This design was run with a modified .lib file in place of the original IHP SG13G2 PDK's. Gate delays, capacitances and power were changed (see the excerpt below), so these are not the results of the original IHP SG13G2. The PDK's .lef, .gds and wire RC files are unchanged.

**src/rtl/recip_prep.sv**
```systemverilog
// Front end of the Newton-Raphson reciprocal: decodes a binary64 divisor to a Q9.55
// mantissa, seeds the reciprocal unit from a small LUT and returns 1/M with exponent and flags.
module recip_prep #(
    parameter int SEED_IDX = 4,
    parameter int TIMEOUT  = 16
) (
    input  logic        clk,
    input  logic        reset_n,
    input  logic        in_valid,
    output logic        in_ready,
    input  logic [63:0] in_divisor,
    output logic        rcp_start,
    output logic [63:0] rcp_x,
    output logic [63:0] rcp_d,
    input  logic [63:0] rcp_result,
    input  logic        rcp_done,
    output logic        out_valid,
    input  logic        out_ready,
    output logic [63:0] out_recip,
    output logic [11:0] out_exp,
    output logic        out_sign,
    output logic [3:0]  out_flags
);

    localparam int N_SEED = 1 << SEED_IDX;
    localparam int WD_W   = $clog2(TIMEOUT + 1);

    localparam logic [2:0] S_IDLE   = 3'd0;
    localparam logic [2:0] S_DECODE = 3'd1;
    localparam logic [2:0] S_ISSUE  = 3'd2;
    localparam logic [2:0] S_WAIT   = 3'd3;
    localparam logic [2:0] S_OUT    = 3'd4;

    // Seed S_i = round(256 / midpoint of LUT interval i); evaluated only at elaboration.
    function automatic logic [7:0] seed_val(input int i);
        int den;
        int s;
        den = 2 * N_SEED + 2 * i + 1;
        s   = (1024 * N_SEED + den) / (2 * den);
        if (s > 255) s = 255;
        return 8'(s);
    endfunction

    function automatic logic [5:0] lzc52(input logic [51:0] v);
        logic [5:0] n;
        logic       found;
        n     = 6'd52;
        found = 1'b0;
        for (int b = 51; b >= 0; b--) begin
            if (!found && v[b]) begin
                n     = 6'(51 - b);
                found = 1'b1;
            end
        end
        return n;
    endfunction

    logic [7:0] seed_lut [N_SEED];
    for (genvar g = 0; g < N_SEED; g++) begin : g_seed
        assign seed_lut[g] = seed_val(g);
    end

    logic [2:0]      state_q,  state_d;
    logic [63:0]     div_q,    div_d;
    logic [63:0]     rcp_x_q,  rcp_x_d;
    logic [63:0]     rcp_d_q,  rcp_d_d;
    logic [63:0]     recip_q,  recip_d;
    logic [11:0]     exp_q,    exp_d;
    logic            sign_q,   sign_d;
    logic [3:0]      flags_q,  flags_d;
    logic [WD_W-1:0] wd_q,     wd_d;

    logic [10:0]         dec_exp;
    logic [51:0]         dec_mant;
    logic [5:0]          dec_lz;
    logic                dec_sub;
    logic [51:0]         dec_frac;
    logic [63:0]         dec_m;
    logic [63:0]         dec_x;
    logic [SEED_IDX-1:0] dec_idx;
    logic [11:0]         dec_nexp;

    // Subnormals shift their leading one out of the fraction so it becomes the hidden bit.
    always_comb begin
        dec_exp  = div_q[62:52];
        dec_mant = div_q[51:0];
        dec_lz   = lzc52(dec_mant);
        dec_sub  = (dec_exp == 11'd0);
        dec_frac = dec_sub ? (dec_mant << (dec_lz + 6'd1)) : dec_mant;
        dec_m    = {8'b0, 1'b1, dec_frac, 3'b0};
        dec_idx  = dec_m[54 -: SEED_IDX];
        dec_x    = {9'b0, seed_lut[dec_idx], 47'b0};
        dec_nexp = dec_sub ? (12'd1023 + {6'b0, dec_lz}) : (12'd1023 - {1'b0, dec_exp});
    end

    always_comb begin
        // NOTE: every next-state value defaults to its register first, so no path through
        // the case statement can leave a signal unassigned and infer a latch.
        state_d = state_q;
        div_d   = div_q;
        rcp_x_d = rcp_x_q;
        rcp_d_d = rcp_d_q;
        recip_d = recip_q;
        exp_d   = exp_q;
        sign_d  = sign_q;
        flags_d = flags_q;
        wd_d    = wd_q;

        case (state_q)
            S_IDLE: begin
                if (in_valid) begin
                    div_d   = in_divisor;
                    state_d = S_DECODE;
                end
            end
            S_DECODE: begin
                sign_d  = div_q[63];
                flags_d = 4'b0000;
                if (dec_exp == 11'h7FF) begin
                    flags_d = (dec_mant != 52'd0) ? 4'b0100 : 4'b0001;
                    recip_d = 64'd0;
                    exp_d   = 12'd0;
                    state_d = S_OUT;
                end else if (dec_sub && dec_mant == 52'd0) begin
                    flags_d = 4'b0010;
                    recip_d = 64'd0;
                    exp_d   = 12'd0;
                    state_d = S_OUT;
                end else begin
                    rcp_d_d = dec_m;
                    rcp_x_d = dec_x;
                    exp_d   = dec_nexp;
                    state_d = S_ISSUE;
                end
            end
            S_ISSUE: begin
                wd_d    = '0;
                state_d = S_WAIT;
            end
            S_WAIT: begin
                if (rcp_done) begin
                    recip_d = rcp_result;
                    state_d = S_OUT;
                end else if (wd_q == WD_W'(TIMEOUT - 1)) begin
                    flags_d = 4'b1000;
                    recip_d = 64'd0;
                    state_d = S_OUT;
                end else begin
                    wd_d = wd_q + 1'b1;
                end
            end
            S_OUT: begin
                if (out_ready) begin
                    flags_d = 4'b0000;
                    state_d = S_IDLE;
                end
            end
            default: state_d = S_IDLE;
        endcase
    end

    // NOTE: state registers use non-blocking assignments so every flop samples the
    // pre-edge values regardless of block evaluation order.
    always_ff @(posedge clk or negedge reset_n) begin
        if (!reset_n) begin
            state_q <= S_IDLE;
            div_q   <= 64'd0;
            rcp_x_q <= 64'd0;
            rcp_d_q <= 64'd0;
            recip_q <= 64'd0;
            exp_q   <= 12'd0;
            sign_q  <= 1'b0;
            flags_q <= 4'b0000;
            wd_q    <= '0;
        end else begin
            state_q <= state_d;
            div_q   <= div_d;
            rcp_x_q <= rcp_x_d;
            rcp_d_q <= rcp_d_d;
            recip_q <= recip_d;
            exp_q   <= exp_d;
            sign_q  <= sign_d;
            flags_q <= flags_d;
            wd_q    <= wd_d;
        end
    end

    assign in_ready  = (state_q == S_IDLE);
    assign rcp_start = (state_q == S_ISSUE);
    assign out_valid = (state_q == S_OUT);
    assign rcp_x     = rcp_x_q;
    assign rcp_d     = rcp_d_q;
    assign out_recip = recip_q;
    assign out_exp   = exp_q;
    assign out_sign  = sign_q;
    assign out_flags = flags_q;

endmodule

```
**config.mk**
```make
export PLATFORM = ihp-sg13g2
export DESIGN_NAME = recip_prep
export DESIGN_NICKNAME = d
export VERILOG_FILES = /design/src/rtl/recip_prep.sv
export SDC_FILE = /design/constraint.sdc
export NUM_CORES = 1
export LEC_CHECK = 0
export BUFFER_PORTS_ARGS = -buffer_cell sg13g2_buf_2
export CORE_ASPECT_RATIO = 1.1
export CORE_UTILIZATION = 35
export CTS_CLUSTER_DIAMETER = 40
export DETAILED_ROUTE_END_ITERATION = 8
export LIB_FILES = /design/modified/sg13g2_stdcell_typ_1p20V_25C.lib
export PLACE_DENSITY = 0.65
export SLEW_MARGIN = 20
export SYNTH_ARGS = -nofsm -noshare
export SYNTH_HDL_FRONTEND = slang
export SYNTH_SLANG_ARGS = --single-unit
```
**constraint.sdc**
```tcl
create_clock -name clk -period 3 [get_ports clk]
set_clock_uncertainty 0.05 [all_clocks]
set_input_delay 0.6 -clock clk [delete_from_list [all_inputs] [get_ports clk]]
set_output_delay 0.6 -clock clk [all_outputs]
set_load 0.05 [all_outputs]
```
**ihp-sg13g2_excerpts/config.mk**
```make
# Some lines of ihp-sg13g2/config.mk
# The design's config.mk overrides what is set with ?=.
export DONT_USE_CELLS += \
sg13g2_lgcp_1 \
sg13g2_sighold \
sg13g2_slgcp_1 \
sg13g2_dfrbp_2
export CORE_MARGIN ?= 17.5
export PLACE_DENSITY ?= 0.65
export MIN_ROUTING_LAYER    ?= Metal2
export MAX_ROUTING_LAYER    ?= Metal5
```
**ihp-sg13g2_excerpts/tech.lef**
```lef
# Some lines of ihp-sg13g2/lef/sg13g2_tech.lef
LAYER Metal1
  TYPE ROUTING ;
  DIRECTION HORIZONTAL ;
  PITCH 0.42 ;
  WIDTH 0.16 ;
END Metal1
LAYER Metal2
  TYPE ROUTING ;
  DIRECTION VERTICAL ;
  PITCH 0.48 ;
  WIDTH 0.20 ;
END Metal2
LAYER Metal3
  TYPE ROUTING ;
  DIRECTION HORIZONTAL ;
  PITCH 0.42 ;
  WIDTH 0.20 ;
END Metal3
LAYER Metal4
  TYPE ROUTING ;
  DIRECTION VERTICAL ;
  PITCH 0.48 ;
  WIDTH 0.20 ;
END Metal4
LAYER Metal5
  TYPE ROUTING ;
  DIRECTION HORIZONTAL ;
  PITCH 0.42 ;
  WIDTH 0.20 ;
END Metal5
# Some lines of ihp-sg13g2/lef/sg13g2_stdcell.lef
SITE CoreSite
  CLASS CORE ;
  SIZE 0.48 BY 3.78 ;
END CoreSite
```
**ihp-sg13g2_excerpts/setRC.tcl**
```tcl
# Some lines of ihp-sg13g2/setRC.tcl
# Resistance in kohm and capacitance in pF, per um of wire. Final timing uses extracted values instead.
set_layer_rc -layer Metal2 -resistance 2.53519E-03 -capacitance 1.69121E-04
set_layer_rc -layer Metal3 -resistance 1.54329E-03 -capacitance 1.82832E-04
set_layer_rc -layer Metal4 -resistance 6.31424E-04 -capacitance 1.66454E-04
set_layer_rc -layer Metal5 -resistance 6.84051E-04 -capacitance 8.57431E-05
set_wire_rc -signal -resistance 2.07259E-03 -capacitance 1.73072E-04
set_wire_rc -clock -resistance 2.48603E-03 -capacitance 1.44812E-04
```
**ihp-sg13g2_excerpts/modified/cells.lib**
```liberty
/* modified .lib: these are not the original PDK's values */
/* An excerpt, not the whole library; the values are the modified ones that the flow read. Cells:
   for some kinds of gate, the type with the most instances after synthesis (run 1). Some cells of
   the worst setup path after layout (run 1) are included. Some of that path's arcs have their delay
   table, with only the index points near the path's slews and loads. The other tables are samples,
   cut to their first index points. Other cells, attributes and tables are omitted. */
/* /design/modified/sg13g2_stdcell_typ_1p20V_25C.lib (modified) */
library (sg13g2_stdcell_typ_1p20V_25C) {
  delay_model : table_lookup;
  capacitive_load_unit (1,pf);
  leakage_power_unit : "1pW";
  time_unit : "1ns";
  voltage_unit : "1V";
  nom_voltage : 1.2;
  power_lut_template (POWER_7x7ds1) {
    variable_1 : input_transition_time;
    variable_2 : total_output_net_capacitance;
  }
  lu_table_template (TIMING_DELAY_7x7ds1) {
    variable_1 : input_net_transition;
    variable_2 : total_output_net_capacitance;
  }
  power_lut_template (passive_POWER_7x1ds1) {
    variable_1 : input_transition_time;
  }
  cell (sg13g2_a21oi_1) {
    area : 9.072;
    pin (Y) {
      direction : "output";
      function : "!((A1*A2)+B1)";
      timing () {
        related_pin : "A2";
        timing_sense : negative_unate;
        timing_type : combinational;
        cell_rise (TIMING_DELAY_7x7ds1) {
          index_1 ("0.0186, 0.0966");
          index_2 ("0.001, 0.0234");
          values ( \
            "0.0500004, 0.16967", \
            "0.0756433, 0.19987" \
          );
        }
      }
    }
    pin (A1) {
      direction : "input";
      capacitance : 0.00229058;
    }
    pin (A2) {
      direction : "input";
      capacitance : 0.00231761;
    }
    pin (B1) {
      direction : "input";
      capacitance : 0.0021875;
    }
  }
  cell (sg13g2_a22oi_1) {
    area : 10.8486;
    cell_leakage_power : 211.075;
    pin (Y) {
      direction : "output";
      function : "!((A1*A2)+(B1*B2))";
    }
    pin (A1) {
      direction : "input";
      capacitance : 0.00235874;
    }
    pin (A2) {
      direction : "input";
      capacitance : 0.00235272;
    }
    pin (B1) {
      direction : "input";
      capacitance : 0.00230878;
    }
    pin (B2) {
      direction : "input";
      capacitance : 0.0022917;
    }
  }
  cell (sg13g2_and2_1) {
    area : 9.072;
    cell_leakage_power : 147.243;
    pin (X) {
      direction : "output";
      function : "(A*B)";
    }
    pin (A) {
      direction : "input";
      capacitance : 0.00200862;
    }
    pin (B) {
      direction : "input";
      capacitance : 0.00200353;
    }
  }
  cell (sg13g2_and4_1) {
    area : 14.5152;
    pin (X) {
      direction : "output";
      function : "(A*B*C*D)";
      timing () {
        related_pin : "B";
        timing_sense : positive_unate;
        timing_type : combinational;
        cell_rise (TIMING_DELAY_7x7ds1) {
          index_1 ("0.0186, 0.0966");
          index_2 ("0.001, 0.0234, 0.039");
          values ( \
            "0.160755, 0.265604, 0.322261", \
            "0.197878, 0.303087, 0.360339" \
          );
        }
      }
    }
    pin (A) {
      direction : "input";
      capacitance : 0.00187212;
    }
    pin (B) {
      direction : "input";
      capacitance : 0.00197167;
    }
    pin (C) {
      direction : "input";
      capacitance : 0.00196804;
    }
    pin (D) {
      direction : "input";
      capacitance : 0.00197433;
    }
  }
  cell (sg13g2_buf_1) {
    area : 7.2576;
    cell_leakage_power : 169.888;
    pin (X) {
      direction : "output";
      function : "A";
      internal_power () {
        related_pin : "A";
        rise_power (POWER_7x7ds1) {
          index_1 ("0.0186, 0.0966, 0.174");
          index_2 ("0.001, 0.0234");
          values ( \
            "0.00885735, 0.00949285", \
            "0.00843673, 0.00895762", \
            "0.00849561, 0.00887773" \
          );
        }
      }
    }
    pin (A) {
      direction : "input";
      capacitance : 0.00176544;
    }
  }
  cell (sg13g2_buf_2) {
    area : 9.072;
    pin (X) {
      direction : "output";
      function : "A";
      timing () {
        related_pin : "A";
        timing_sense : positive_unate;
        timing_type : combinational;
        cell_rise (TIMING_DELAY_7x7ds1) {
          index_1 ("0.0186, 0.0966, 0.174");
          index_2 ("0.001, 0.0468");
          values ( \
            "0.0611144, 0.13756", \
            "0.101924, 0.179548", \
            "0.128329, 0.207568" \
          );
        }
      }
    }
    pin (A) {
      direction : "input";
      capacitance : 0.00204302;
    }
  }
  cell (sg13g2_dfrbpq_1) {
    area : 48.9888;
    cell_leakage_power : 576.883;
    pin (Q) {
      direction : "output";
      function : "IQ";
    }
    pin (CLK) {
      direction : "input";
      capacitance : 0.00293586;
      internal_power () {
        rise_power (passive_POWER_7x1ds1) {
          index_1 ("0.0186, 0.0966, 0.174");
          values ( \
            "0.010384, 0.0100209, 0.0100457" \
          );
        }
      }
    }
    pin (D) {
      direction : "input";
      capacitance : 0.0015048;
    }
    pin (RESET_B) {
      direction : "input";
      capacitance : 0.00539186;
    }
    ff (IQ,IQN) {
      clear : "RESET_B'";
      clocked_on : "CLK";
      next_state : "D";
    }
  }
  cell (sg13g2_dfrbpq_2) {
    area : 50.8032;
    pin (Q) {
      direction : "output";
      function : "IQ";
      timing () {
        related_pin : "CLK";
        timing_sense : non_unate;
        timing_type : rising_edge;
        cell_fall (TIMING_DELAY_7x7ds1) {
          index_1 ("0.0186, 0.0966, 0.174");
          index_2 ("0.001, 0.0468, 0.078");
          values ( \
            "0.233514, 0.320837, 0.369919", \
            "0.286122, 0.373344, 0.422479", \
            "0.321563, 0.408778, 0.457919" \
          );
        }
      }
    }
    pin (CLK) {
      direction : "input";
      capacitance : 0.0029458;
    }
    pin (D) {
      direction : "input";
      capacitance : 0.00150868;
    }
    pin (RESET_B) {
      direction : "input";
      capacitance : 0.00543856;
    }
    ff (IQ,IQN) {
      clear : "RESET_B'";
      clocked_on : "CLK";
      next_state : "D";
    }
  }
  cell (sg13g2_inv_1) {
    area : 5.4432;
    cell_leakage_power : 97.655;
    pin (Y) {
      direction : "output";
      function : "!(A)";
      timing () {
        related_pin : "A";
        timing_sense : negative_unate;
        timing_type : combinational;
        cell_rise (TIMING_DELAY_7x7ds1) {
          index_1 ("0.0186, 0.0966, 0.174");
          index_2 ("0.001, 0.0234, 0.039");
          values ( \
            "0.0228268, 0.0942356, 0.142232", \
            "0.0442151, 0.141391, 0.1913", \
            "0.0548998, 0.178743, 0.234473" \
          );
        }
      }
    }
    pin (A) {
      direction : "input";
      capacitance : 0.00272408;
    }
  }
  cell (sg13g2_mux2_1) {
    area : 18.144;
    cell_leakage_power : 529.629;
    pin (X) {
      direction : "output";
      function : "(!S*A0)+(S*A1)";
      timing () {
        related_pin : "A0";
        timing_sense : positive_unate;
        timing_type : combinational;
        cell_rise (TIMING_DELAY_7x7ds1) {
          index_1 ("0.0186, 0.0966, 0.174");
          index_2 ("0.001, 0.0234, 0.039");
          values ( \
            "0.0793178, 0.150218, 0.194784", \
            "0.114972, 0.186207, 0.23087", \
            "0.139235, 0.211366, 0.256173" \
          );
        }
      }
      internal_power () {
        related_pin : "S";
        rise_power (POWER_7x7ds1) {
          index_1 ("0.0186, 0.0966, 0.174");
          index_2 ("0.001, 0.0234");
          values ( \
            "0.0108014, 0.0112543", \
            "0.0106927, 0.0111226", \
            "0.0106555, 0.0110012" \
          );
        }
      }
    }
    pin (A0) {
      direction : "input";
      capacitance : 0.00236347;
    }
    pin (A1) {
      direction : "input";
      capacitance : 0.00245192;
    }
    pin (S) {
      direction : "input";
      capacitance : 0.00429276;
    }
  }
  cell (sg13g2_nand2_1) {
    area : 7.2576;
    cell_leakage_power : 108.057;
    pin (Y) {
      direction : "output";
      function : "!(A*B)";
    }
    pin (A) {
      direction : "input";
      capacitance : 0.00222217;
    }
    pin (B) {
      direction : "input";
      capacitance : 0.00229315;
    }
  }
  cell (sg13g2_nand4_1) {
    area : 10.8864;
    pin (Y) {
      direction : "output";
      function : "!(A*B*C*D)";
      timing () {
        related_pin : "B";
        timing_sense : negative_unate;
        timing_type : combinational;
        cell_rise (TIMING_DELAY_7x7ds1) {
          index_1 ("0.0186, 0.0966, 0.174");
          index_2 ("0.001, 0.0234, 0.039");
          values ( \
            "0.035305, 0.106962, 0.155912", \
            "0.0676723, 0.156134, 0.2063", \
            "0.0856801, 0.196028, 0.251336" \
          );
        }
      }
    }
    pin (A) {
      direction : "input";
      capacitance : 0.00221069;
    }
    pin (B) {
      direction : "input";
      capacitance : 0.00231796;
    }
    pin (C) {
      direction : "input";
      capacitance : 0.00233238;
    }
    pin (D) {
      direction : "input";
      capacitance : 0.00230949;
    }
  }
  cell (sg13g2_nor2_1) {
    area : 7.2576;
    cell_leakage_power : 84.582;
    pin (Y) {
      direction : "output";
      function : "!(A+B)";
    }
    pin (A) {
      direction : "input";
      capacitance : 0.00301027;
    }
    pin (B) {
      direction : "input";
      capacitance : 0.00288987;
    }
  }
  cell (sg13g2_nor3_1) {
    area : 9.072;
    pin (Y) {
      direction : "output";
      function : "!(A+B+C)";
      timing () {
        related_pin : "B";
        timing_sense : negative_unate;
        timing_type : combinational;
        cell_rise (TIMING_DELAY_7x7ds1) {
          index_1 ("0.0186, 0.0966, 0.174");
          index_2 ("0.001, 0.0234, 0.039");
          values ( \
            "0.100574, 0.380933, 0.57377", \
            "0.136041, 0.421441, 0.614797", \
            "0.158516, 0.458438, 0.651908" \
          );
        }
      }
    }
    pin (A) {
      direction : "input";
      capacitance : 0.00298087;
    }
    pin (B) {
      direction : "input";
      capacitance : 0.00299204;
    }
    pin (C) {
      direction : "input";
      capacitance : 0.00286977;
    }
  }
  cell (sg13g2_o21ai_1) {
    area : 9.072;
    cell_leakage_power : 241.882;
    pin (Y) {
      direction : "output";
      function : "!((A1+A2)*B1)";
      timing () {
        related_pin : "A1";
        timing_sense : negative_unate;
        timing_type : combinational;
        cell_rise (TIMING_DELAY_7x7ds1) {
          index_1 ("0.0186, 0.0966");
          index_2 ("0.001, 0.0234, 0.039");
          values ( \
            "0.0855571, 0.286243, 0.42366", \
            "0.122046, 0.327721, 0.4655" \
          );
        }
      }
    }
    pin (A1) {
      direction : "input";
      capacitance : 0.00276467;
    }
    pin (A2) {
      direction : "input";
      capacitance : 0.00273929;
    }
    pin (B1) {
      direction : "input";
      capacitance : 0.0026319;
    }
  }
  cell (sg13g2_or2_1) {
    area : 9.072;
    cell_leakage_power : 199.917;
    pin (X) {
      direction : "output";
      function : "(A+B)";
      timing () {
        related_pin : "A";
        timing_sense : positive_unate;
        timing_type : combinational;
        cell_rise (TIMING_DELAY_7x7ds1) {
          index_1 ("0.0186, 0.0966");
          index_2 ("0.001, 0.0234, 0.039");
          values ( \
            "0.062567, 0.135799, 0.184009", \
            "0.103819, 0.177631, 0.225901" \
          );
        }
      }
    }
    pin (A) {
      direction : "input";
      capacitance : 0.001975;
    }
    pin (B) {
      direction : "input";
      capacitance : 0.0018377;
    }
  }
  cell (sg13g2_tielo) {
    area : 7.2576;
    cell_leakage_power : 68.2606;
    pin (L_LO) {
      direction : "output";
      function : "0";
    }
  }
  cell (sg13g2_xnor2_1) {
    area : 14.5152;
    cell_leakage_power : 412.906;
    pin (Y) {
      direction : "output";
      function : "!(A^B)";
      timing () {
        related_pin : "A";
        timing_sense : non_unate;
        timing_type : combinational;
        cell_rise (TIMING_DELAY_7x7ds1) {
          index_1 ("0.0186, 0.0966");
          index_2 ("0.001, 0.0234");
          values ( \
            "0.0641874, 0.21997", \
            "0.0966866, 0.257928" \
          );
        }
      }
    }
    pin (A) {
      direction : "input";
      capacitance : 0.00562179;
    }
    pin (B) {
      direction : "input";
      capacitance : 0.00508831;
    }
  }
}
```
(results with the modified .lib)
Word-level counts from Yosys, hierarchy flattened
Memory sizes are Yosys's and may differ from the RTL's. A register that Yosys moved wholly into a read port is not among the register bits.
Cells that the tools add are included.
{"block": "classes", "n_addsub": 4, "n_eq_ne": 13, "n_shift": 1, "mux": 129, "bitwise_logic": 3, "reduce_logical": 117}
{"cell": "$mux 6", "count": 52}
{"cell": "$mux 64", "count": 4}
{"cell": "$pmux 64 s2", "count": 1}
{"cell": "$logic_and 1x1->1", "count": 52}
{"cell": "$logic_not 1->1", "count": 52}
{"cell": "$logic_not 52->1", "count": 1}
{"cell": "$mux 52", "count": 1}
{"cell": "$reduce_bool 52->1", "count": 1}
{"cell": "$shl 52x6->52", "count": 1}
{"cell": "$mux 1", "count": 51}
{"cell": "$mux 12", "count": 3}
{"cell": "$mux 3", "count": 8}
{"cell": "$pmux 3 s5", "count": 1}
{"cell": "$mux 4", "count": 3}
{"cell": "$pmux 4 s3", "count": 1}
{"cell": "$reduce_and 3->1", "count": 4}
{"cell": "$sub 10x11->12 const A", "count": 1}
{"cell": "$add 10x6->11 const A", "count": 1}
{"cell": "$eq 11x11->1 const B", "count": 1}
{"cell": "$logic_not 11->1", "count": 1}
{"cell": "$mux 5", "count": 2}
{"cell": "$pmux 5 s2", "count": 1}
{"cell": "$ne 2x2->1 const B", "count": 4}
{"cell": "$add 6x1->6 const B", "count": 1}
{"cell": "other kinds (15)", "count": 19}
{"block": "word_totals", "regBits": 206, "mem_bits_ro": 128, "out_inout_bits": 212, "mem_count": 1}
{"memory": "(no name shown)", "words": 16, "width": 8, "rd": 1, "rd_ports_with_merged_regs": 1, "wr": 0, "line_no": "92", "text": "dec_x = {9'b0, seed_lut[dec_idx], 47'b0};"}

Longest topological paths before layout
Gate-level depths: netlist (run 1).
{"block": "logic_depth", "depth_word": 158, "ltp_mapped": 24, "ltp_nobuf": 14}

Worst setup path after synthesis (run 1)
Ideal clock, no wire load.
{"block": "synth_path", "kind": "register -> register", "from": "register div_q[38]", "to": "register rcp_x_q[49], in the netlist rcp_x[49]", "setup_ps": 190, "t_arrival_ps": 2928, "required_ps": 2760, "setup_slack_ps": -168, "stages_incl_launch_ff": 24, "n_path_buf": 10, "path_cell_list": "dfrbpq_1 -> buf_8 -> nor4_2 -> and4_1 -> buf_2 -> and4_1 -> buf_8 -> nand3_1 -> buf_4 -> and3_2 -> buf_8 -> a221oi_1 -> buf_8 -> a21o_1 -> buf_4 -> buf_4 -> mux4_1 -> o21ai_1 -> a221oi_1 -> buf_1 -> buf_8 -> nor3_1 -> nor3_1 -> a221oi_1"}
{"block": "synth_between", "elab_chain_len": 120, "elab_cells_between_ends": 162, "classes_between": "add/sub (1); shift (1); mux (78); bitwise (2); reduce/logical (80)"}
{"element": "from (decl)", "line_no": "64", "text": "logic [63:0] div_q, div_d;"}
{"element": "from (signal assigned)", "line_no": "177", "text": "div_q <= div_d;"}
{"element": "$logic_and 1x1->1", "line_no": "50", "text": "if (!found && v[b]) begin"}
{"element": "$mux 1", "line_no": "50"}
{"element": "$logic_not 1->1", "line_no": "50"}
{"element": "$logic_and 1x1->1", "line_no": "50"}
{"element": "$mux 1", "line_no": "50"}
{"element": "$logic_not 1->1", "line_no": "50"}
{"element": "$logic_and 1x1->1", "line_no": "50"}
{"element": "$mux 1", "line_no": "50"}
{"element": "(+104 left out)"}
{"element": "$mux 1", "line_no": "50"}
{"element": "$logic_not 1->1", "line_no": "50"}
{"element": "$logic_and 1x1->1", "line_no": "50"}
{"element": "$mux 6", "line_no": "50"}
{"element": "$add 6x1->6", "line_no": "89", "text": "dec_frac = dec_sub ? (dec_mant << (dec_lz + 6'd1)) : dec_mant;"}
{"element": "$shl 52x6->52", "line_no": "89"}
{"element": "$mux 52", "line_no": "89"}
{"element": "$not 4->5 (not written as such)", "line_no": "92"}
{"element": "to (decl)", "line_no": "65", "text": "logic [63:0] rcp_x_q, rcp_x_d;"}
Several ways; a longest one is shown, not always the timed one.
A chain may end at the register's enable or synchronous reset.

Final worst setup path (run 1)
{"block": "layout_path", "from": "register div_q[36]", "to": "register rcp_x_q[49], in the netlist rcp_x[49]"}
{"block": "layout_between", "elab_chain_len": 114, "elab_cells_between_ends": 154, "classes_between": "add/sub (1); shift (1); mux (74); bitwise (2); reduce/logical (76)"}
{"element": "$logic_and 1x1->1", "line_no": "50"}
{"element": "$mux 1", "line_no": "50"}
{"element": "$logic_not 1->1", "line_no": "50"}
{"element": "$logic_and 1x1->1", "line_no": "50"}
{"element": "$mux 1", "line_no": "50"}
{"element": "$logic_not 1->1", "line_no": "50"}
{"element": "$logic_and 1x1->1", "line_no": "50"}
{"element": "$mux 1", "line_no": "50"}
{"element": "(+98 left out)"}
{"element": "$mux 1", "line_no": "50"}
{"element": "$logic_not 1->1", "line_no": "50"}
{"element": "$logic_and 1x1->1", "line_no": "50"}
{"element": "$mux 6", "line_no": "50"}
{"element": "$add 6x1->6", "line_no": "89"}
{"element": "$shl 52x6->52", "line_no": "89"}
{"element": "$mux 52", "line_no": "89"}
{"element": "$not 4->5 (not written as such)", "line_no": "92"}
Several ways; a longest one is shown, not always the timed one.

Cells and area after synthesis (run 1), for the excerpt's cell types
{"cell": "dfrbpq_1", "count": 213, "area_um2": 10434.6}
{"cell": "buf_1", "count": 204, "area_um2": 1480.6}
{"cell": "nand2_1", "count": 158, "area_um2": 1146.7}
{"cell": "mux2_1", "count": 144, "area_um2": 2612.7}
{"cell": "o21ai_1", "count": 129, "area_um2": 1170.3}
{"cell": "inv_1", "count": 127, "area_um2": 691.3}
{"cell": "a22oi_1", "count": 117, "area_um2": 1269.3}
{"cell": "a21oi_1", "count": 103, "area_um2": 934.4}
{"cell": "nor2_1", "count": 91, "area_um2": 660.4}
{"cell": "buf_2", "count": 48, "area_um2": 435.5}
{"cell": "nor3_1", "count": 37, "area_um2": 335.7}
{"cell": "and2_1", "count": 29, "area_um2": 263.1}
{"cell": "nand4_1", "count": 18, "area_um2": 196.0}
{"cell": "or2_1", "count": 10, "area_um2": 90.7}
{"cell": "and4_1", "count": 7, "area_um2": 101.6}
{"cell": "xnor2_1", "count": 3, "area_um2": 43.5}
{"cell": "tielo", "count": 1, "area_um2": 7.3}
{"cell": "other types (22)", "count": 311, "area_um2": 4488.8}
{"cell": "total", "count": 1750, "area_um2": 26362.4}

Slew, load and delay along the final worst setup path (run 1)
Extracted parasitics: loads include the wires, and delays are computed at the effective capacitance, not at the whole load.
{"block": "layout_path_start", "kind": "register -> register", "launch_clock_arrival_ns": 0.2789}
{"cell": "dfrbpq_2", "pins": "CLK->Q", "edges": "rise->fall", "wire_delay_in_ns": 0.0000, "input_transition_ns": 0.0255, "fanout": 3, "load_pF": 0.0145, "cell_delay_ns": 0.2638, "out_arrival_ns": 0.5427}
{"cell": "nor4_2", "pins": "B->Y", "edges": "fall->rise", "wire_delay_in_ns": 0.0002, "input_transition_ns": 0.0493, "fanout": 1, "load_pF": 0.0057, "cell_delay_ns": 0.2040, "out_arrival_ns": 0.7469}
{"cell": "buf_2", "pins": "A->X", "edges": "rise->rise", "wire_delay_in_ns": 0.0001, "input_transition_ns": 0.1587, "fanout": 3, "load_pF": 0.0173, "cell_delay_ns": 0.1510, "out_arrival_ns": 0.8979}
{"cell": "and4_1", "pins": "C->X", "edges": "rise->rise", "wire_delay_in_ns": 0.0004, "input_transition_ns": 0.0542, "fanout": 2, "load_pF": 0.0070, "cell_delay_ns": 0.2152, "out_arrival_ns": 1.1136}
{"cell": "and4_1", "pins": "B->X", "edges": "rise->rise", "wire_delay_in_ns": 0.0001, "input_transition_ns": 0.0709, "fanout": 2, "load_pF": 0.0064, "cell_delay_ns": 0.2111, "out_arrival_ns": 1.3247}
{"cell": "nand3_1", "pins": "A->Y", "edges": "rise->fall", "wire_delay_in_ns": 0.0000, "input_transition_ns": 0.0665, "fanout": 3, "load_pF": 0.0078, "cell_delay_ns": 0.1166, "out_arrival_ns": 1.4413}
{"cell": "buf_1", "pins": "A->X", "edges": "fall->fall", "wire_delay_in_ns": 0.0000, "input_transition_ns": 0.1041, "fanout": 2, "load_pF": 0.0059, "cell_delay_ns": 0.1087, "out_arrival_ns": 1.5501}
{"cell": "nand4_1", "pins": "B->Y", "edges": "fall->rise", "wire_delay_in_ns": 0.0000, "input_transition_ns": 0.0327, "fanout": 1, "load_pF": 0.0026, "cell_delay_ns": 0.0466, "out_arrival_ns": 1.5967}
{"cell": "buf_2", "pins": "A->X", "edges": "rise->rise", "wire_delay_in_ns": 0.0000, "input_transition_ns": 0.0463, "fanout": 4, "load_pF": 0.0169, "cell_delay_ns": 0.1021, "out_arrival_ns": 1.6988}
{"cell": "buf_2", "pins": "A->X", "edges": "rise->rise", "wire_delay_in_ns": 0.0002, "input_transition_ns": 0.0493, "fanout": 2, "load_pF": 0.0071, "cell_delay_ns": 0.0873, "out_arrival_ns": 1.7864}
{"cell": "a221oi_1", "pins": "B1->Y", "edges": "rise->fall", "wire_delay_in_ns": 0.0001, "input_transition_ns": 0.0298, "fanout": 3, "load_pF": 0.0162, "cell_delay_ns": 0.1050, "out_arrival_ns": 1.8914}
{"cell": "buf_1", "pins": "A->X", "edges": "fall->fall", "wire_delay_in_ns": 0.0002, "input_transition_ns": 0.1391, "fanout": 1, "load_pF": 0.0030, "cell_delay_ns": 0.1106, "out_arrival_ns": 2.0023}
{"cell": "a221oi_1", "pins": "A2->Y", "edges": "fall->rise", "wire_delay_in_ns": 0.0000, "input_transition_ns": 0.0262, "fanout": 2, "load_pF": 0.0167, "cell_delay_ns": 0.2383, "out_arrival_ns": 2.2406}
{"cell": "nand3_1", "pins": "A->Y", "edges": "rise->fall", "wire_delay_in_ns": 0.0003, "input_transition_ns": 0.2420, "fanout": 2, "load_pF": 0.0164, "cell_delay_ns": 0.2500, "out_arrival_ns": 2.4909}
{"cell": "buf_1", "pins": "A->X", "edges": "fall->fall", "wire_delay_in_ns": 0.0003, "input_transition_ns": 0.2126, "fanout": 2, "load_pF": 0.0122, "cell_delay_ns": 0.1542, "out_arrival_ns": 2.6455}
{"cell": "a21oi_1", "pins": "A2->Y", "edges": "fall->rise", "wire_delay_in_ns": 0.0003, "input_transition_ns": 0.0554, "fanout": 1, "load_pF": 0.0063, "cell_delay_ns": 0.0909, "out_arrival_ns": 2.7367}
{"cell": "a221oi_1", "pins": "B1->Y", "edges": "rise->fall", "wire_delay_in_ns": 0.0001, "input_transition_ns": 0.0856, "fanout": 2, "load_pF": 0.0155, "cell_delay_ns": 0.1275, "out_arrival_ns": 2.8642}
{"cell": "a21oi_2", "pins": "A1->Y", "edges": "fall->rise", "wire_delay_in_ns": 0.0003, "input_transition_ns": 0.1525, "fanout": 5, "load_pF": 0.0170, "cell_delay_ns": 0.1184, "out_arrival_ns": 2.9830}
{"cell": "buf_2", "pins": "A->X", "edges": "rise->rise", "wire_delay_in_ns": 0.0002, "input_transition_ns": 0.0936, "fanout": 3, "load_pF": 0.0139, "cell_delay_ns": 0.1221, "out_arrival_ns": 3.1053}
{"cell": "nand2_2", "pins": "B->Y", "edges": "rise->fall", "wire_delay_in_ns": 0.0002, "input_transition_ns": 0.0449, "fanout": 2, "load_pF": 0.0108, "cell_delay_ns": 0.0721, "out_arrival_ns": 3.1776}
{"cell": "nor3_1", "pins": "B->Y", "edges": "fall->rise", "wire_delay_in_ns": 0.0001, "input_transition_ns": 0.0807, "fanout": 1, "load_pF": 0.0034, "cell_delay_ns": 0.1588, "out_arrival_ns": 3.3365}
{"cell": "a221oi_1", "pins": "C1->Y", "edges": "rise->fall", "wire_delay_in_ns": 0.0000, "input_transition_ns": 0.1206, "fanout": 1, "load_pF": 0.0023, "cell_delay_ns": 0.0537, "out_arrival_ns": 3.3902}
{"block": "layout_capture", "t_arrival_ns": 3.3903, "required_ns": 3.0468, "setup_slack_ns": -0.3435}

(results with the modified .lib)
==> out/metrics.sh, run 1 <==
OUTCOME='finished, violations left'
VIOLATIONS='negative setup slack'
CLOCK-ROOT-BUFFER='sg13g2_buf_16'
SETUP_VIOL_COUNT_FINAL=49
HOLD_VIOL_FINAL=0
YOSYS.CELL_TYPES.COUNT=39
DESIGN.FINAL.NETS=2646
FINALHOLDWORSTSLACK_NS=0.310
DP_SLACK_NS=-0.370
WORSTHOLDSTART='out_flags[3]'
POWER.LEAKAGE_nW=3280
POSTSYNTHREGISTERBITS=213
POST-ROUTE-CELL-AREA_MM2=0.0360
INITIAL_CORE_UTIL_PCT=35.6
MAXCAPVIOLCOUNT=0
CLOCKPOWERSHARE_PCT=23.3
FIRST_GLOBAL_VIAS=15817
YOSYS-TOP-CELLS-AREA='sg13g2_dfrbpq_1 40%, sg13g2_mux2_1 9.9%, sg13g2_buf_1 5.6%'
FILLCELLCOUNT=4325
WORSTREGTOREGCELLS=21
WORST_SLEW_PIN_SLEW_NS=0.549
CLK_PIN_SLEW_WORST_PATHS_NS=0.03
DIEAREA_MM2=0.0958
POWER.SHARE.SWITCHING_PCT=32.5
CRITICAL_PATH.SLOWEST_CELL='sg13g2_dfrbpq_2'
ANTENNA_VIOLATIONS_BEFORE_REPAIR=0
SYNTH_XOR_AREA_SHARE_PCT=0.275
WL_METAL3_UM=38700
R2R_SLACK_NS=-0.34
ANT_NETS=0
NUMPORTBUFFERS=277
DRV_SLEW=0
DRCVIOLATIONCOUNT=0
SETUP.WORST_PATH.END_CLASS='register'
CHIPHEIGHT_UM=323
ANTENNA_CELLS=0
SYNTH_COMB_AREA_LEADER='compound AO/OA/AOI/OAI gates'
FLOORPLAN.ROWS=75
DRT-METAL2-WL_UM=37000
NUM_TAP_CELLS=0
POWER_REPORT.INTERNAL_TOTAL_mW=18.6
DETAIL_ROUTE.VIAS_PER_CELL=6.29
IR_DROP_uV=11200
FIN_TOTAL_PWR_mW=27.5
HTREE_NUM_LEVELS=3
COMBPWRFRAC_PCT=55.1
MAXCLOCKFREQUENCY_MHz=299
GRT.OVERFLOW.TOTAL=0
POST_SYNTHESIS_COMPOUND_GATE_AREA_FRACTION_PCT=17.4
FINAL-INSTANCE-COUNT-EXCL-FILL=2548
MUXSHAREOFSYNTHAREA_PCT=12.1
TIMING_WORST_SETUP_PATH_TYPE='reg -> reg'
HOLDCRITPATHCLASS='reg -> reg'
POWER.SHARE.SEQUENTIAL_PCT=21.6
DRT_FIRST_ITER_VIOLATIONS=1193
CLOCK_SINKS=213
CRIT_FANOUT=5
DRTPASS1ITERATIONS=5
HOLD_PATH_END='out_flags[3]'
FLOORPLAN.CORE_AREA_MM2=0.0740
TIMING.HOLD.WORST_PATH_DEPTH=2
DIEWIDTH_UM=297
DRT-WIRELENGTH-PER-CELL_UM=32.1
SHARE_OF_SYNTHESIZED_AREA_OCCUPIED_BY_FLIP_FLOPS_AND_LATCHES_PCT=39.6
POSTSYNTHAREAPERCELL_UM2=15.1
SYNTHDOMINANTCELLAREASHARE_PCT=39.6
MAPPED_CELLS=1750
MAX-CLOCK-PATH-BUFFERS=3
CTS_TREE='done'
SYNTH_SIMPLE_GATE_AREA_SHARE_PCT=17.0
PIN_COUNT_OF_THE_BIGGEST_NET_ENTERING_GLOBAL_ROUTING=9
FINISH.UTILIZATION_PCT=48.6
SYN2LAYOUT_AREA_GROWTH_PCT=36.5
FINAL_LAYOUT_SIZE_SUFFIX_GT1_SHARE_PCT=24.9
TIMING.CRITICAL_PATH.REQUIRED_NS=3.05
CTS_HOLD_BUF=0
POWER-PER-CELL-AREA_mW_PER_MM2=765
SLEW_HEADROOM_PCT=78.1
PEAK_PER_STAGE_DELAY_ON_THE_CRITICAL_PATH_NS=0.26
DETAILROUTE.VIA_COUNT=16028
ROUTE.METAL4.WL_UM=5840
TOP_LAYER='Metal5'
TRACK_USAGE_PCT=10.8
SYNTH-MAIN-FF-CELL='sg13g2_dfrbpq_1'
CRITICAL-PATH-TOP-DELAY-FAMILY='simple AND/OR/NAND/NOR gates'
FIN_WS_NS=-0.343
CRIT-REG2REG-CAPTURE='rcp_x[49]'
FINALCRITICALPERIOD_NS=3.34
DPL_CELL_AREA_MM2=0.0307
CLKLATENCYLATEPIN_NS=0.29
MAPPEDNETLISTAREA_MM2=0.0264
TIMING.CRITICAL_PATH.FROM_TYPE='register'
POST-DP-HPWL_UM=66600
DESIGN.PORTCOUNT=345
WORSTPATHBUFFERINVERTERCOUNT=7
YOSYS.AREA.TOP_TYPE='sg13g2_dfrbpq_1'
YS_WARN_COUNT=1
FIN_TNS_SETUP_NS=-8.85
TRITONCTS.NUM_BUFFERS=51
RSZ0062_AT_GRT='true'
FANOUT_VIOLATIONS=0
CRIT_ARRIVAL_NS=3.39
CRIT_CHAIN='nor4_2, buf_2, and4_1, and4_1, nand3_1, buf_1, nand4_1, buf_2, buf_2, a221oi_1, buf_1, a221oi_1, nand3_1, buf_1, a21oi_1, a221oi_1, a21oi_2, buf_2, nand2_2, nor3_1, a221oi_1'
R2R-START='div_q[36]'
RD_PLACE_CONGESTION=0.623
DPL.CELL_COUNT=2352
FINAL_WIRELENGTH_UM=81700
POWER_SWITCHING_mW=8.93
GRT_FIRST_PASS_WIRELENGTH_UM=119000
POST_ROUTE_CLOCK_PERIOD_UTILIZATION_PCT=111
==> what timing repair did <==
item,in CTS,in global routing
setup endpoints to repair,49,59
setup buffers,77,79
endpoints found under the hold margin,0,0
resized for setup,119,108
pin swaps,80,112
==> routing by layer <==
metal	vias to the layer above	GRT usage (%)
Metal3	841	18.2
Metal1	7673	-
Metal4	18	0.855
Metal2	7496	24.9
Metal5	-	0.0214
==> power groups by stage <==
stage	clock network (mW)	logic (mW)	registers (mW)
2_1_floorplan	0	7.24	7.10
3_3_place_gp	0	12.8	5.91
3_5_place_dp	0	13.0	5.96
4_1_cts	6.41	14.0	5.94
5_1_grt	6.54	16.1	6.06
6_report	6.40	15.2	5.94
==> cells in the mapped netlist, drive strengths merged (30+ instances only) <==
| master | number |
|---|---|
| buf | 309 |
| dfrbpq | 213 |
| nand2 | 163 |
| nand3 | 58 |
| inv | 127 |
| a221oi | 52 |
| and2 | 30 |
| mux2 | 144 |
| nor3 | 38 |
| a21oi | 104 |
| o21ai | 129 |
| a21o | 34 |
| a22oi | 117 |
| nor2 | 94 |
==> cell type report <==
class	instances	area (um^2)	share of cell area [%]
multi-input cells	1100	12700	35.3
inverters	127	693	1.93
flip-flops and latches	213	10400	29.0
clock inverters	7	90.7	0.252
clock buffers	81	3220	8.96
repair buffers	953	8340	23.2
tie cells	67	486	1.35
==> worst register-to-register path: stages (launching register included) <==
cell and delay [ns]:
sg13g2_dfrbpq_2 0.26, sg13g2_nor4_2 0.20, sg13g2_buf_2 0.15, sg13g2_and4_1 0.22, sg13g2_and4_1 0.21, sg13g2_nand3_1 0.12
sg13g2_buf_1 0.11, sg13g2_nand4_1 0.05, sg13g2_buf_2 0.10, sg13g2_buf_2 0.09, sg13g2_a221oi_1 0.11, sg13g2_buf_1 0.11
sg13g2_a221oi_1 0.24, sg13g2_nand3_1 0.25, sg13g2_buf_1 0.15, sg13g2_a21oi_1 0.09, sg13g2_a221oi_1 0.13, sg13g2_a21oi_2 0.12
sg13g2_buf_2 0.12, sg13g2_nand2_2 0.07, sg13g2_nor3_1 0.16, sg13g2_a221oi_1 0.05
==> worst max-delay path by stage <==
stage / start / to / slack [ns] / cells after the start
floorplan: div_q[40] / rcp_x[48] / -0.12 / 24
global placement: div_q[26] / rcp_x[49] / -0.24 / 17
detailed placement: div_q[42] / rcp_x[49] / -0.37 / 16
CTS: div_q[39] / rcp_x[49] / -0.20 / 19
global route: div_q[36] / rcp_x[49] / -0.53 / 21
finish: div_q[36] / rcp_x[49] / -0.34 / 21
==> layout by cell type (no fill, tap or decap), drive strengths merged <==
cell type  netlist  routed
inv            127     134
or4              9       9
o21ai          129     129
nand2          163     163
xnor2            3       3
tielo            1      67
or3              5       5
nor2b            7       7
nor3            38      38
mux4            15      15
a21oi          104     104
nor4            21      21
mux2           144     144
and3            11      11
a221oi          52      52
nand3           58      58
nand2b          25      25
nand3b           4       4
and4             7       7
nor2            94      94
xor2             2       2
a22oi          117     117
or2             10      10
buf            309    1034
a21o            34      34
nand4           18      18
dfrbpq         213     213
and2            30      30
==> flip-flops by register name, summed over array words and instances, names as in the netlist <==
register / cells
rcp_x: 8
out_sign: 1
rcp_d: 52
out_recip: 64
div_q: 64
out_exp: 12
out_flags: 4
state_q: 3
wd_q: 5
==> cells by family (layout without fill, tap and decap cells) <==
| kind of cell | count (synthesis) | count (layout) |
|---|---|---|
| buffers and inverters | 436 | 1168 |
| AO/OA/AOI/OAI | 436 | 436 |
| multiplexers | 159 | 159 |
| XOR/XNOR | 5 | 5 |
| other | 1 | 67 |
| flip-flops | 213 | 213 |
| AND/OR/NAND/NOR | 500 | 500 |
No activity file was read; power rests on OpenSTA's default activity.
==> run 2, diff against run 1 <==
CTS_BUF_LIST = sg13g2_buf_8   (was not set)
(results with the modified .lib)
==> run 2 against run 1 <==
The flow still finishes with violations (negative setup slack). Sequential share of layout area grew 1.1 points. Final cell count rose by 0.35%. Via count decreased by 0.51%.
==> out/metrics.sh, run 2 (synthesis gave the netlist of run 1 again) <==
DPL_CELL_AREA_MM2=0.0307  # unchanged
FLOORPLAN.CORE_AREA_MM2=0.0740  # unchanged
DRTPASS1ITERATIONS=5  # unchanged
TIMING.CRITICAL_PATH.FROM_TYPE='register'
CRIT_ARRIVAL_NS=3.38  # about the same
GRT_FIRST_PASS_WIRELENGTH_UM=117000  # -1.2%
WL_METAL3_UM=38400  # -0.77%
FINAL_LAYOUT_SIZE_SUFFIX_GT1_SHARE_PCT=25.0  # +0.11 points
TIMING_WORST_SETUP_PATH_TYPE='reg -> reg'
RD_PLACE_CONGESTION=0.623  # unchanged
FILLCELLCOUNT=4439  # +2.6%
HTREE_NUM_LEVELS=3  # unchanged
RSZ0062_AT_GRT='true'
DIEAREA_MM2=0.0958  # unchanged
TIMING.CRITICAL_PATH.REQUIRED_NS=3.06  # about the same
FINALCRITICALPERIOD_NS=3.32  # -0.0282 ns
WORSTHOLDSTART='out_flags[3]'
ANTENNA_CELLS=0  # unchanged
POWER.LEAKAGE_nW=3310  # +0.90%
INITIAL_CORE_UTIL_PCT=35.6  # unchanged
DETAILROUTE.VIA_COUNT=15946  # -0.51%
HOLD_VIOL_FINAL=0  # unchanged
ROUTE.METAL4.WL_UM=5590  # -4.3%
CRIT_CHAIN='nor4_2, buf_1, and3_1, nand4_1, a21o_1, and3_2, a221oi_1, buf_2, buf_2, xor2_1, buf_2, buf_8, a21o_1, o21ai_1, a221oi_1, buf_4, and2_2, a221oi_1, o21ai_1'
CLOCK_SINKS=213  # unchanged
CTS_TREE='done'
CTS_HOLD_BUF=0  # unchanged
DIEWIDTH_UM=297  # unchanged
MAXCLOCKFREQUENCY_MHz=302  # +0.85%
DESIGN.PORTCOUNT=345  # unchanged
FANOUT_VIOLATIONS=0  # unchanged
LAYOUT.CELLS.MOST_COMMON='sg13g2_buf_1'
CRIT_START='div_q[10]'
GRT.OVERFLOW.TOTAL=0  # unchanged
ANTENNA_VIOLATIONS_BEFORE_REPAIR=0  # unchanged
PEAK_PER_STAGE_DELAY_ON_THE_CRITICAL_PATH_NS=0.26  # about the same
PIN_COUNT_OF_THE_BIGGEST_NET_ENTERING_GLOBAL_ROUTING=9  # unchanged
CRITICAL_PATH.SLOWEST_CELL='sg13g2_dfrbpq_1'
SETUP_VIOL_COUNT_FINAL=51  # +4.1%
FINAL_WIRELENGTH_UM=80800  # -1.1%
CLOCK-ROOT-BUFFER='sg13g2_buf_8'
DESIGN.FINAL.NETS=2655  # +0.34%
NUMPORTBUFFERS=277  # unchanged
SYN2LAYOUT_AREA_GROWTH_PCT=31.4
R2R-START='div_q[10]'
POST-DP-HPWL_UM=66600  # unchanged
HOLDCRITPATHCLASS='reg -> reg'
SEQUENTIAL_CELL_AREA_MM2=0.0104  # about the same
SETUP.WORST_PATH.END_CLASS='register'
CRIT_FANOUT=8  # +3
LAYOUT.CELLS.MOST_COMMON_LIST='529 x sg13g2_buf_1, 380 x sg13g2_buf_2, 209 x sg13g2_dfrbpq_1'
DRV_SLEW=0  # unchanged
MAXCAPVIOLCOUNT=0  # unchanged
DRT-METAL2-WL_UM=36600  # -1.1%
TOP_LAYER='Metal5'
DRT-WIRELENGTH-PER-CELL_UM=31.6  # -1.5%
POST_ROUTE_CLOCK_PERIOD_UTILIZATION_PCT=111  # -0.94 points
IR_DROP_uV=10400  # -6.9%
R2R_SLACK_NS=-0.32  # +0.03 ns
MULTIINPUTGATEAREA_MM2=0.0127  # +0.13%
CLK_PIN_SLEW_WORST_PATHS_NS=0.04  # about the same
DRCVIOLATIONCOUNT=0  # unchanged
VIOLATIONS='negative setup slack'
FIN_WS_NS=-0.315  # +0.0282 ns
DRT_FIRST_ITER_VIOLATIONS=1195  # +0.17%
FIN_TNS_SETUP_NS=-7.67  # +1.17 ns
FLOORPLAN.ROWS=75  # unchanged
MAX-CLOCK-PATH-BUFFERS=3  # unchanged
CLKLATENCYLATEPIN_NS=0.31  # +0.02 ns
NUM_TAP_CELLS=0  # unchanged
DETAIL_ROUTE.VIAS_PER_CELL=6.24  # -0.86%
ANT_NETS=0  # unchanged
TRACK_USAGE_PCT=10.6  # -0.14 points
CHIPHEIGHT_UM=323  # unchanged
POWER-PER-CELL-AREA_mW_PER_MM2=713  # -6.7%
SLEW_HEADROOM_PCT=78.8  # +0.65 points
FIRST_GLOBAL_VIAS=15787  # -0.19%
WORST_SLEW_PIN_SLEW_NS=0.532  # -0.0164 ns
OUTCOME='finished, violations left'
POST-ROUTE-CELL-AREA_MM2=0.0346  # -3.8%
TRITONCTS.NUM_BUFFERS=51  # unchanged
[run 2: changes by cell type in the layout (fill, tap and decap cells not counted), sizes merged]
cell / before / now
buf: 1034 / 1027
inv: 134 / 150
[run 2: per-stage QoR]
stage	power [mW]	setup WS, ns	instances	utilization [%]	hold slack [ns]
2_1_floorplan	14.3	-0.118	1816	-	0.282
3_3_place_gp	18.8	-0.236	2352	41.5	0.292
3_5_place_dp	18.9	-0.370	2352	41.5	0.297
4_1_cts	23.5	-0.180	2511	45.5	0.312
5_1_grt	25.9	-0.458	2557	46.8	0.325
6_report	24.7	-0.315	2557	46.8	0.312
[run 2: report_power, final]
| group | internal [mW] | switching (mW) | total [mW] |
|---|---|---|---|
| clock | 2.54 | 0.903 | 3.45 |
| combinational | 8.05 | 7.28 | 15.3 |
| sequential | 5.40 | 0.517 | 5.92 |
| total | 16.0 | 8.70 | 24.7 |
[run 2: worst max-delay path: cells and delay by family (launching register included)]
kind | cells | cell delay [ns]
AO/OA/AOI/OAI | 7 | 0.91
AND/OR/NAND/NOR | 5 | 0.96
flip-flops | 1 | 0.26
XOR/XNOR | 1 | 0.12
buffers and inverters | 6 | 0.83
[run 2: repair_timing]
| item | in CTS | in global routing |
|---|---|---|
| resized for setup | 134 | 105 |
| pin swaps | 81 | 85 |
| endpoints found under the setup margin | 50 | 71 |
| setup buffers | 80 | 59 |
[run 2: final cells by class]
cell class / instances / share of cell area [%]
Clock buffer: 65 / 4.43
Clock inverter: 23 / 0.623
Inverter: 127 / 2.00
Multi-Input combinational cell: 1100 / 36.7
Sequential cell: 213 / 30.1
Tie cell: 67 / 1.40
Timing Repair Buffer: 962 / 24.7
[run 2: routing by layer]
layer	global-route usage, %	vias up
Metal5	0.0214	-
Metal4	0.855	17
Metal3	18.1	785
Metal2	24.2	7444
Metal1	-	7700
[run 2: path summary, 6_finish.rpt]
path | cells after the start | end
setup / recovery | 19 | rcp_x[50]
hold / removal | 2 | out_flags[3]
setup reg to reg | 19 | rcp_x[50]
hold reg to reg | 2 | out_flags[3]
max in group asynchronous | 5 | rcp_d[19]
min in group asynchronous | 1 | out_recip[58]
==> run 3, diff against run 2 <==
SKIP_LAST_GASP = 1   (was not set)
(results with the modified .lib)
==> run 3 against run 2 <==
The run still ends with negative setup slack unresolved. Sequential power barely moved. Critical path type unchanged. Worst hold slack got worse by 0.0020 ns. Highest routed layer unchanged. Via count fell by 0.80%. Count of clock-buffer cells in the layout did not move. Critical endpoint is now rcp_x[51]. Utilization fell by 0.43 points.
==> out/metrics.sh, run 3 (synthesis gave the netlist of run 1 again) <==
DESIGN.FINAL.NETS=2647  # -0.30%
FIRST_GLOBAL_VIAS=15754  # -0.21%
POWER.LEAKAGE_nW=3320  # +0.15%
DRCVIOLATIONCOUNT=0  # unchanged
DESIGN.PORTCOUNT=345  # unchanged
CHIPHEIGHT_UM=323  # unchanged
WORST_SLEW_PIN_SLEW_NS=0.507  # -0.0256 ns
POWER-PER-CELL-AREA_mW_PER_MM2=712  # -0.20%
TRACK_USAGE_PCT=10.6  # -0.023 points
ANT_NETS=0  # unchanged
FIN_TOTAL_PWR_mW=24.4  # -1.1%
GRT.METAL4_USAGE_PCT=0.859  # +0.0045 points
TIMING.CRITICAL_PATH.FROM_TYPE='register'
FINAL_LAYOUT_SIZE_SUFFIX_GT1_SHARE_PCT=24.4  # -0.63 points
DIEWIDTH_UM=297  # unchanged
CRIT_CHAIN='nor4_2, buf_1, and3_1, nand4_1, a21o_1, and3_2, a221oi_1, buf_2, buf_1, xor2_1, buf_2, buf_8, a21o_1, o21ai_1, a221oi_1, buf_2, buf_1, xnor2_1, nand2_1, a22oi_1'
DETAIL_ROUTE.VIAS_PER_CELL=6.21  # -0.49%
NUMPORTBUFFERS=277  # unchanged
SETUP_VIOL_COUNT_FINAL=53  # +3.9%
DRV_SLEW=0  # unchanged
VIOLATIONS='negative setup slack'
FANOUT_VIOLATIONS=0  # unchanged
HOLD_VIOL_FINAL=0  # unchanged
DIEAREA_MM2=0.0958  # unchanged
CRITICAL_PATH.SLOWEST_CELL='sg13g2_dfrbpq_1'
SEQUENTIAL_CELL_AREA_MM2=0.0104  # unchanged
MAXCAPVIOLCOUNT=0  # unchanged
TIMING.CRITICAL_PATH.REQUIRED_NS=3.07  # about the same
ANTENNA_CELLS=0  # unchanged
MULTIINPUTGATEAREA_MM2=0.0127  # -0.20%
ANTENNA_VIOLATIONS_BEFORE_REPAIR=0  # unchanged
DRTPASS1ITERATIONS=5  # unchanged
TIMING_WORST_SETUP_PATH_TYPE='reg -> reg'
SYN2LAYOUT_AREA_GROWTH_PCT=30.2
HOLDCRITPATHCLASS='reg -> reg'
LAYOUT.CELLS.MOST_COMMON='sg13g2_buf_1'
GR-USAGE-METAL3_PCT=18.1  # about the same
CLOCK_SINKS=213  # unchanged
CLK_PIN_SLEW_WORST_PATHS_NS=0.03  # about the same
SETUP.WORST_PATH.END_CLASS='register'
LAYOUT.CELLS.MOST_COMMON_LIST='534 x sg13g2_buf_1, 377 x sg13g2_buf_2, 209 x sg13g2_dfrbpq_1'
PIN_COUNT_OF_THE_BIGGEST_NET_ENTERING_GLOBAL_ROUTING=9  # unchanged
CTS_TREE='done'
SLEW_HEADROOM_PCT=79.8  # +1.0 points
CLOCK-ROOT-BUFFER='sg13g2_buf_8'
RD_PLACE_CONGESTION=0.623  # unchanged
OUTCOME='finished, violations left'
INITIAL_CORE_UTIL_PCT=35.6  # unchanged
CRIT_ARRIVAL_NS=3.39  # about the same
FINAL-INSTANCE-COUNT-EXCL-FILL=2549  # -0.31%
CRIT_FANOUT=8  # unchanged
DPL.CELL_COUNT=2352  # unchanged
POST-DP-HPWL_UM=66600  # unchanged
DRT-WIRELENGTH-PER-CELL_UM=31.4  # -0.54%
MAXCLOCKFREQUENCY_MHz=301  # -0.28%
CLKLATENCYLATEPIN_NS=0.32  # about the same
NUM_TAP_CELLS=0  # unchanged
TRITONCTS.NUM_BUFFERS=51  # unchanged
FLOORPLAN.ROWS=75  # unchanged
POST_ROUTE_CLOCK_PERIOD_UTILIZATION_PCT=111  # +0.31 points
CRITICAL-PATH-TOP-DELAY-FAMILY='buffers and inverters'
GRT.OVERFLOW.TOTAL=0  # unchanged
FINALCRITICALPERIOD_NS=3.32  # +0.00923 ns
WORSTPATHBUFFERINVERTERCOUNT=7  # +1
IR_DROP_uV=11400  # +9.5%
DETAILROUTE.VIA_COUNT=15818  # -0.80%
METAL2_USAGE_PCT=24.1  # -0.086 points
PEAK_PER_STAGE_DELAY_ON_THE_CRITICAL_PATH_NS=0.26  # about the same
HTREE_NUM_LEVELS=3  # unchanged
FILLCELLCOUNT=4481  # +0.95%
FLOORPLAN.CORE_AREA_MM2=0.0740  # unchanged
GLOBAL_ROUTE.PEAK_USAGE_LAYER='Metal2'
RSZ0062_AT_GRT='true'
FINAL_WIRELENGTH_UM=80100  # -0.85%
GRT_FIRST_PASS_WIRELENGTH_UM=117000  # -0.26%
FIN_WS_NS=-0.325  # -0.00923 ns
DRT_FIRST_ITER_VIOLATIONS=1148  # -3.9%
MAX-CLOCK-PATH-BUFFERS=3  # unchanged
-- run 3: area by class of cell --
class | instances | share of cell area (%)
clock buffer | 65 | 4.47
sequential | 213 | 30.4
tie | 67 | 1.42
multi-input combinational | 1100 | 37.0
clock inverter | 23 | 0.629
inverter | 127 | 2.02
timing repair buffer | 954 | 24.0
-- run 3: worst min-delay path, stage by stage, from the launching register on --
cell	delay, ns
sg13g2_dfrbpq_1	0.24
sg13g2_a21oi_1	0.04
sg13g2_a21oi_1	0.03
-- run 3: final timing paths --
kind                                    from             to  slack [ns]  depth (start not counted)
worst max-delay path               div_q[10]      rcp_x[51]       -0.32                         20
worst min-delay path            out_flags[3]   out_flags[3]        0.31                          2
worst max register to register     div_q[10]      rcp_x[51]       -0.32                         20
worst min register to register  out_flags[3]   out_flags[3]        0.31                          2
max in group asynchronous            reset_n      rcp_d[19]        1.29                          5
min in group asynchronous            reset_n  out_recip[58]        0.59                          1
-- run 3: metrics by stage --
stage                     TNS (ns)  hold slack, ns  setup slack [ns]  utilization [%]  area (um^2)
after CTS                    -3.38           0.312            -0.180             45.4        33600
after detailed placement     -6.59           0.297            -0.370             41.5        30700
after floorplan             -0.380           0.282            -0.118                -        26900
after global routing        -17.31           0.325            -0.490             46.4        34300
after global placement       -3.65           0.292            -0.236             41.5        30700
final                        -7.99           0.310            -0.325             46.4        34300
-- run 3: what timing repair did --
item                       4_1_cts  5_1_grt
setup buffers                   80       50
pin swaps                       79       84
hold buffers                     0        0
resized for setup              115       87
setup endpoints to repair       50       73
-- run 3: power by group --
group / internal (mW) / switching (mW)
clock: 2.54 / 0.902
sequential: 5.40 / 0.515
combinational: 7.83 / 7.23
total: 15.8 / 8.65
-- run 3: routing by layer --
metal	wire, um	vias up
Metal3	38300	732
Metal1	-	7679
Metal5	128	-
Metal4	5410	27
Metal2	36300	7380
